### config.mk
export PLATFORM = asap7
export DESIGN_NAME = filt_drv
export DESIGN_NICKNAME = d
export VERILOG_FILES = /design/src/rtl/filt_pkg.sv /design/src/rtl/filt_drv.sv
export SDC_FILE = /design/constraint.sdc
export NUM_CORES = 1
export LEC_CHECK = 0
export BUFFER_PORTS_ARGS = -buffer_cell BUFx3_ASAP7_75t_R
export CORE_MARGIN = 1.5
export CORE_UTILIZATION = 40
export CORNER = BC
export DETAILED_ROUTE_END_ITERATION = 12
export PLACE_DENSITY_LB_ADDON = 0.05
export SLEW_MARGIN = 30
export SYNTH_ARGS = -nofsm -noshare
export SYNTH_HDL_FRONTEND = slang
export SYNTH_SLANG_ARGS = --single-unit
### constraint.sdc
# times in ps, capacitances in fF
create_clock -name clk -period 400 [get_ports clk]
set_clock_uncertainty 20 [all_clocks]
set_input_delay 60 -clock clk [delete_from_list [all_inputs] [get_ports clk]]
set_output_delay 60 -clock clk [all_outputs]
set_load 1 [all_outputs]
### src/rtl/filt_pkg.sv
// Shared definitions for the filtered single-wire control line: command
// encodings and the driver state enum.
package filt_pkg;

    localparam logic [1:0] OP_SET0  = 2'd0;
    localparam logic [1:0] OP_SET1  = 2'd1;
    localparam logic [1:0] OP_PULSE = 2'd2;
    localparam logic [1:0] OP_NOP   = 2'd3;

    // ST_P_PRE is the forced low phase that precedes a pulse started while the line is high
    typedef enum logic [2:0] {
        ST_IDLE,
        ST_HOLD,
        ST_P_PRE,
        ST_P_HI,
        ST_P_LO
    } state_e;

endpackage

### src/rtl/filt_drv.sv
// Line driver: turns single-cycle commands into a level waveform in which
// each driven level persists for at least HOLD cycles. A downstream
// N-sample glitch filter therefore passes every commanded transition.
module filt_drv
    import filt_pkg::*;
#(
    parameter int unsigned HOLD = 4
) (
    input  logic       clk,
    input  logic       rst,
    input  logic       cmd_valid,
    input  logic [1:0] cmd_op,
    output logic       cmd_ready,
    output logic       o,
    output logic       busy,
    output logic       done
);

    localparam int unsigned  CW       = (HOLD > 1) ? $clog2(HOLD) : 1;
    localparam logic [CW-1:0] CNT_LOAD = CW'(HOLD - 1);
    localparam logic [CW-1:0] CNT_ONE  = CW'(1);

    state_e        r_state, w_state_d;
    logic [CW-1:0] r_cnt, w_cnt_d;
    logic          r_o, w_o_d;
    logic          r_done, w_done_d;
    logic          w_cnt_zero;
    logic          w_take;

    assign w_cnt_zero = (r_cnt == '0);
    assign cmd_ready  = (r_state == ST_IDLE) ||
                        (((r_state == ST_HOLD) || (r_state == ST_P_LO)) && w_cnt_zero);
    assign busy       = (r_state != ST_IDLE);
    assign o          = r_o;
    assign done       = r_done;

    // Next-state: hold-counter sequencing, then command processing as from idle
    always_comb begin
        w_state_d = r_state;
        w_cnt_d   = r_cnt;
        w_o_d     = r_o;
        w_done_d  = 1'b0;
        w_take    = 1'b0;

        case (r_state)
            ST_IDLE: begin
                w_take = cmd_valid;
            end
            ST_HOLD, ST_P_LO: begin
                if (!w_cnt_zero) begin
                    w_cnt_d = r_cnt - CNT_ONE;
                    // Raised on the edge reaching zero so done coincides with cmd_ready
                    if (r_cnt == CNT_ONE) begin
                        w_done_d = 1'b1;
                    end
                end else begin
                    w_state_d = ST_IDLE;
                    w_take    = cmd_valid;
                end
            end
            ST_P_PRE: begin
                if (!w_cnt_zero) begin
                    w_cnt_d = r_cnt - CNT_ONE;
                end else begin
                    w_o_d     = 1'b1;
                    w_cnt_d   = CNT_LOAD;
                    w_state_d = ST_P_HI;
                end
            end
            ST_P_HI: begin
                if (!w_cnt_zero) begin
                    w_cnt_d = r_cnt - CNT_ONE;
                end else begin
                    w_o_d     = 1'b0;
                    w_cnt_d   = CNT_LOAD;
                    w_state_d = ST_P_LO;
                end
            end
            default: begin
                w_state_d = ST_IDLE;
                w_cnt_d   = '0;
            end
        endcase

        if (w_take) begin
            unique case (cmd_op)
                OP_SET0, OP_SET1: begin
                    if (cmd_op[0] != r_o) begin
                        w_o_d     = cmd_op[0];
                        w_cnt_d   = CNT_LOAD;
                        w_state_d = ST_HOLD;
                    end else begin
                        w_state_d = ST_IDLE;
                        w_cnt_d   = '0;
                        w_done_d  = 1'b1;
                    end
                end
                OP_PULSE: begin
                    // A pulse from a high line first needs a full low phase
                    w_o_d     = ~r_o;
                    w_cnt_d   = CNT_LOAD;
                    w_state_d = r_o ? ST_P_PRE : ST_P_HI;
                end
                OP_NOP: begin
                    w_state_d = ST_IDLE;
                    w_cnt_d   = '0;
                    w_done_d  = 1'b1;
                end
            endcase
        end
    end

    // State, counter, line and completion registers
    always_ff @(posedge clk or posedge rst) begin
        if (rst) begin
            r_state <= ST_IDLE;
            r_cnt   <= '0;
            r_o     <= 1'b0;
            r_done  <= 1'b0;
        end else begin
            r_state <= w_state_d;
            r_cnt   <= w_cnt_d;
            r_o     <= w_o_d;
            r_done  <= w_done_d;
        end
    end

endmodule

# --- Word level (Yosys, flattened, before mapping) ---
# Index checks and enable logic that the tools add are counted.
word_totals:
  ff_bits: 7
  input_bits: 5
  output_inout_bits: 4
  elab_cells: 60
op_classes:
  add_sub_neg: 1
  n_eq_ne: 14
  muxes: 28
  bitwise: 1
  reduce_logical: 12
op_table:
  columns: ["operator", "count"]
  rows:
  - ["1-bit 2-to-1 mux", 12]
  - ["3-bit 2-to-1 mux", 4]
  - ["3-bit inequality test (second input constant)", 4]
  - ["2-bit case mux with 3 select lines", 2]
  - ["3-bit case mux with 4 select lines", 1]
  - ["3-bit case mux with 3 select lines", 1]
  - ["2-bit 2-to-1 mux", 4]
  - ["1-bit case mux with 2 select lines", 4]
  - ["3-bit by 2-bit == test with 1-bit output (second input constant)", 2]
  - ["2-bit OR reduction", 3]
  - ["2-bit by 1-bit == test with 1-bit output (second input constant)", 2]
  - ["2-bit == test (second input constant)", 2]
  - ["2-bit zero test", 2]
  - ["4-bit AND reduction", 1]
  - ["3-bit by 1-bit == test with 1-bit output (second input constant)", 1]
  - ["3-bit == test (second input constant)", 1]
  - ["3-bit zero test", 1]
  - ["3-bit nonzero test", 1]
  - ["1-bit logical OR", 2]
  - ["2-bit inequality test (second input constant)", 1]
  - ["2-bit AND reduction", 1]
  - ["2-bit by 1-bit subtractor with 2-bit output (second input constant)", 1]
  - ["1-bit logical AND", 1]
  - ["1-bit inequality test", 1]
  - ["1-bit inverter", 1]

# --- Logic depth before layout (Yosys ltp) ---
# Gate-level depths: netlist of run 1.
logic_depth:
  ltp_word: 7
  depth_mapped: 6

# --- Worst setup path before layout of run 1 ---
# Ideal clock, no wire load.
synth_timing:
  path_type: "register -> output"
  start: "reg r_cnt[1]"
  end: "out cmd_ready"
  t_arrival_ps: 116.4
  path_slack_ps: 203.6
  stages_incl_launch_ff: 4
  path_buffers: 1
  cell_sequence: "DFFASRHQNx1 OA211x2 OA21x2 BUFx3"
synth_between:
  elab_chain_len: 3
synth_rtl:
  columns: ["element", "line_no", "source"]
  rows:
  - ["start, declared", "filt_drv.sv:24", "logic [CW-1:0] r_cnt, w_cnt_d;"]
  - ["start signal, assigned", "filt_drv.sv:122", "r_cnt <= w_cnt_d;"]
  - ["2-bit zero test", "filt_drv.sv:30", "assign w_cnt_zero = (r_cnt == '0);"]
  - ["1-bit logical AND", "filt_drv.sv:32", "(((r_state == ST_HOLD) || (r_state == ST_P_LO)) && w_cnt_zero);"]
  - ["1-bit logical OR", "filt_drv.sv:31", "assign cmd_ready = (r_state == ST_IDLE) ||"]
  - ["end, declared", "filt_drv.sv:13", "output logic cmd_ready,"]
# No other way between the ends.

# --- Final worst setup path of run 1 ---
layout_timing:
  start: "reg r_cnt[0]"
  end: "out cmd_ready"
# The elaborated chain is that of the path after synthesis.

==> impl_results.md, run 1 <==
* Yosys top cell area share at 0.349
* Finished Cell Area at 9.39 µm²
* Cts repair resizes at 0
* Synth Instances at 57
* Clk sink count at 7
* Die Wd at 7.36 µm
* Post CTS Setup Buffer Count at 0
* Peak VDD IR at 0.00499 V
* Worst slew pin tran at 56.7 ps
* Starting Density at 0.435
* Leak at 4.41 nW
* Setup tns final at 0 ps
* Placed inst area at 9.10 µm²
* Cell area after synthesis at 7.61 µm²
* CP Class: reg2out
* Vias in the first global route at 488
* Fin crit share at 0.611
* Area leader, netlist: DFFASRHQNx1
* Warnings, synthesis at 1
* Diode count at 0
* Overflow after GRT at 0
* Netlist cell types at 28
* Async SR Flop Fraction at 1.00
* DP Wirelength at 112 µm
* CTS tree: done
* Tmin final at 244 ps
* Core Area at 17.5 µm²
* Final setup viols at 0
* Clk buf depth at 2
* Site row count at 15
* I/O pins at 9
* Synth Flop Type: DFFASRHQNx1
* Setup slack after layout at 156 ps
* Total CTS buffers at 3
* DR iter-0 viols at 12
* Max cap viols at 0
* Fraction of layout cells with a size suffix above 1 at 0.361
* Crit path max fanout at 7
* # nets final at 78
* Largest net degree at the start of global routing at 10
* Ranking of synthesized cells by area: DFFASRHQNx1 35%, AND3x1 5.7%, INVx1 5.2%, XOR2x2 4.2%, AO21x1 3.4%
* # H-tree levels at 1
* Routed wire length at 139 µm
* FILL cells at 101
* Design Power at 0.199 mW
* Root buf cell: BUFx2
* Fmax at 4.09 GHz
* Fin. Hold Viols at 0
* Non-Filler Instances at 102
* Status: completed
* Total track usage at 0.0342
* Worst-Skew Late Latency at 28 ps
* Rel. slew slack at 0.823
* Flops & latches, synth at 7
* RSZ-0062 raised after global routing: no
* Endpoint class of the critical path: output port
* First-pass GRT wire length at 222 µm
* Number of remaining DRC errors at 0
* Pwr/cell area at 21200 mW/mm²
* ANT nets after route at 0
* Hold WC Path Type: in2async
* Hold buffers post-CTS at 0
* Worst EP arrival at 164 ps
* Dpl cells at 98
* Reg clk slew, reported paths at 12 ps
* Worst Hold Slack at 19.0 ps
* Most frequent cell after synthesis: INVx1
* Die Y at 7.36 µm
* Max-slew violations at 0
* Most frequent cells after synthesis: 9 x INVx1, 7 x DFFASRHQNx1, 5 x AND3x1
* DR pass1 iterations at 2
* Area Growth Syn to Fin at 23.4%
* Die ar. at 54.2 µm²
* Vias per inst at 5.53
* CP required at 320 ps
* Wire length per cell at 1.36 µm
* Via count at 564
* Worst setup SP type: register
* Post-layout util at 0.537
* Register area share after synthesis at 0.349
* Place WS at 189 ps
* Placer Congestion at 0.512
* Syn avg cell area at 0.134 µm²
* Port-buffer cells at 8
## worst max-delay path, cell delays in order (launching register included)
cell	delay [ps]
DFFASRHQNx1	60
OA211x2	39
OA21x2	22
BUFx3	15
## final timing paths
check	to	slack [ps]	from	cells past startpoint
setup reg to reg	r_state[1]	209	r_cnt[0]	4
min in group clk	r_cnt[1]	35	cmd_valid	3
hold reg to reg	r_cnt[1]	43	r_cnt[1]	2
setup / recovery	cmd_ready	156	r_cnt[0]	3
max in group asynchronous	r_state[0]	332	rst	2
hold / removal	done	19	rst	2
## flip-flops by register name, summed over array words and instances (netlist names)
register / count
done: 1
r_state: 3
o: 1
r_cnt: 2
## routing by layer
layer / vias to the layer above / wire [µm] / track usage
M1: 220 / - / -
M2: 306 / 56 / 0.0728
M3: 31 / 62 / 0.0585
M4: 7 / 10 / 0.0137
M5: 0 / 10 / 0.0245
M6: 0 / 0 / 0
M7: - / 0 / 0
## cells by family (layout without fill, tap and decap cells)
| family | Yosys count | in the layout | synth area share |
|---|---|---|---|
| other | 1 | 7 | 0.00575 |
| buffers and inverters | 13 | 22 | 0.105 |
| xor gates and xnor gates | 3 | 3 | 0.0632 |
| AOI/OAI and AO/OA | 13 | 13 | 0.226 |
| and+or+nand+nor | 20 | 20 | 0.251 |
| DFF | 7 | 7 | 0.349 |
## layout by cell type (no fill, tap or decap), drive strengths merged
cell type	n
AO21	3
AND2	2
AOI221	1
OR3	4
OA211	2
NAND2	3
OAI22	1
XNOR2	1
BUF	12
AO32	1
AND4	3
AO31	1
XOR2	2
NOR2	2
OA21	1
INV	10
AO221	2
OAI21	1
TIEHI	7
DFFASRHQN	7
AND3	5
NOR3	1
## report_power, final
group	switching, mW	internal [mW]
Clock	0.0105	0.0132
Sequential	0.0189	0.0421
Combinational	0.0509	0.0634
## cell type report
| cell class | count | area (µm²) | share of cell area |
|---|---|---|---|
| Timing Repair Buffer | 8 | 0.700 | 0.0745 |
| Sequential cell | 7 | 2.65 | 0.283 |
| Inverter | 10 | 0.452 | 0.0481 |
| Clock buffer | 4 | 0.292 | 0.0311 |
| Tie cell | 7 | 0.306 | 0.0326 |
| Tap cell | 30 | 0.875 | 0.0932 |
| Multi-Input combinational cell | 36 | 4.11 | 0.438 |
Power figures use the tool's default switching activity.
==> inputs of run 2 (changes only) <==
==> constraint.sdc (replaced) <==
# times in ps, capacitances in fF
create_clock -name clk -period 230 [get_ports clk]
set_clock_uncertainty 20 [all_clocks]
set_input_delay 34.5 -clock clk [delete_from_list [all_inputs] [get_ports clk]]
set_output_delay 34.5 -clock clk [all_outputs]
set_load 1 [all_outputs]
==> impl_results.md, run 2 (synthesis results as in run 1) <==
* Total CTS buffers at 3 (unchanged)
* # H-tree levels at 1 (unchanged)
* Place WS at 47.6 ps (-141 ps)
* # nets final at 80 (+2.6%)
* Leak at 4.54 nW (+2.8%)
* CP max-delay cell: DFFASRHQNx1
* Reg clk slew, reported paths at 12 ps (about the same)
* Via count at 561 (-0.53%)
* Peak VDD IR at 0.00682 V (+37%)
* CP max stage delay at 63 ps (+3 ps)
* RSZ-0062 raised after global routing: no
* Area Growth Syn to Fin at 25.5%
* Core Area at 17.5 µm² (unchanged)
* Status: completed
* Die Wd at 7.36 µm (unchanged)
* Largest register by flop count: r_state
* M4 wire len at 12 µm (+20%)
* ANT nets after route at 0 (unchanged)
* Port-buffer cells at 8 (unchanged)
* Biggest regs: r_state x3, r_cnt x2
* FILL cells at 105 (+4.0%)
* Diode count at 0 (unchanged)
* Worst-Skew Late Latency at 27 ps (about the same)
* Tmin final at 214 ps
* Number of remaining DRC errors at 0 (unchanged)
* Rel. slew slack at 0.826 (+0.00271)
* Final setup viols at 0 (unchanged)
* Critical path's top delay family: flip-flops
* Hold buffers post-CTS at 1 (+1)
* Worst setup SP type: register
* I/O pins at 9 (unchanged)
* Pwr/cell area at 36600 mW/mm² (+73%)
* Fin. Hold Viols at 0 (unchanged)
* CTS tree: done
* Endpoint class of the critical path: output port
* Total track usage at 0.0339 (-0.000273)
* Clk buf depth at 2 (unchanged)
* Cts repair resizes at 0 (unchanged)
* Routed wire length at 135 µm (-2.9%)
* DR pass1 iterations at 2 (unchanged)
* Starting Density at 0.435 (unchanged)
* Crit path max fanout at 9 (+2)
* Fin crit share at 0.931
* Worst slew pin tran at 55.8 ps (-0.867 ps)
* Area occupied by multi-input gates at 4.11 µm² (unchanged)
* Fraction of layout cells with a size suffix above 1 at 0.378 (+0.0173)
* M3 Wirelength at 58 µm (-6.5%)
* R2r setup slk at 44 ps (-165 ps)
* Max cap viols at 0 (unchanged)
* Overflow after GRT at 0 (unchanged)
* Max-slew violations at 0 (unchanged)
* Fmax at 4.67 GHz
* CP Class: reg2out
* Vias in the first global route at 514 (+5.3%)
* Wire length per cell at 1.30 µm (-4.7%)
* Most frequent cells in the layout: 9 x INVx1, 9 x BUFx3, 7 x DFFASRHQNx1, 7 x TIEHIx1
* FF+latch area at 2.65 µm² (unchanged)
* Top Layer Used: M5
* Largest net degree at the start of global routing at 10 (unchanged)
* Post CTS Setup Buffer Count at 0 (unchanged)
* Worst EP arrival at 160 ps (-5 ps)
* Clk sink count at 7 (unchanged)
* CP required at 176 ps (-145 ps)
* Crit-path cells: OA211x2 -> OA21x2 -> BUFx3
* Vias per inst at 5.39 (-2.4%)
* Setup slack after layout at 16.0 ps (-140 ps)
* Die Y at 7.36 µm (unchanged)
* Hold WC Path Type: in2async
* Max FFs per register at 3 (unchanged)
* Die ar. at 54.2 µm² (unchanged)
* Site row count at 15 (unchanged)
* DP Wirelength at 110 µm (-1.9%)
* M2 WL at 56 µm (unchanged)
* DR iter-0 viols at 7 (-5)
* Setup tns final at 0 ps (unchanged)
* Placer Congestion at 0.527 (+2.9%)
* Root buf cell: BUFx2
* Worst path buffer plus inverter count at 1 (unchanged)
* First-pass GRT wire length at 224 µm (+0.90%)
[run 2: changes by cell type in the layout (fill, tap and decap cells not counted)]
cell   change
BUFx2      +1
BUFx3      +1
[run 2: through the flow]
step / cells / power [mW] / cell area (µm²) / utilization / hold WS (ps)
6_report: 104 / 0.350 / 9.55 / 0.546 / 5.23
5_1_grt: 104 / 0.361 / 9.55 / 0.546 / 6.96
4_1_cts: 104 / 0.351 / 9.55 / 0.546 / 6.19
3_5_place_dp: 99 / 0.310 / 9.19 / 0.525 / 21.9
3_3_place_gp: 99 / 0.310 / 9.19 / 0.525 / 22.2
2_1_floorplan: 63 / 0.281 / 7.87 / - / 11.9
[run 2: worst reg2reg max path, stage delays in order (launching register included)]
cell         delay (ps)
DFFASRHQNx1          63
OA211x2              31
OA211x2              28
AND3x1               16
OR3x2                23
[run 2: where the power goes]
group          internal [mW]  switching [mW]
clock network         0.0229          0.0169
logic                  0.114          0.0957
registers             0.0733          0.0266
[run 2: cell type report]
cell class | instances | area share
multi-input combinational | 36 | 0.431
sequential | 7 | 0.278
tap | 30 | 0.0916
timing repair buffer | 10 | 0.0901
inverter | 10 | 0.0473
tie | 7 | 0.0321
clock buffer | 4 | 0.0305
[run 2: worst paths after layout]
| kind | startpoint | end | cells after the start |
|---|---|---|---|
| setup / recovery | r_state[2] | cmd_ready | 3 |
| hold / removal | rst | done | 3 |
| setup reg to reg | r_state[2] | r_state[1] | 4 |
| hold reg to reg | r_cnt[1] | r_cnt[1] | 2 |
| max in group asynchronous | rst | r_state[0] | 3 |
| min in group clk | cmd_valid | r_cnt[1] | 3 |
[run 2: layer usage]
| metal | GRT usage | up-vias |
|---|---|---|
| M7 | 0 | - |
| M6 | 0 | 0 |
| M5 | 0.0172 | 0 |
| M4 | 0.0153 | 7 |
| M3 | 0.0579 | 35 |
| M2 | 0.0771 | 295 |
| M1 | - | 224 |
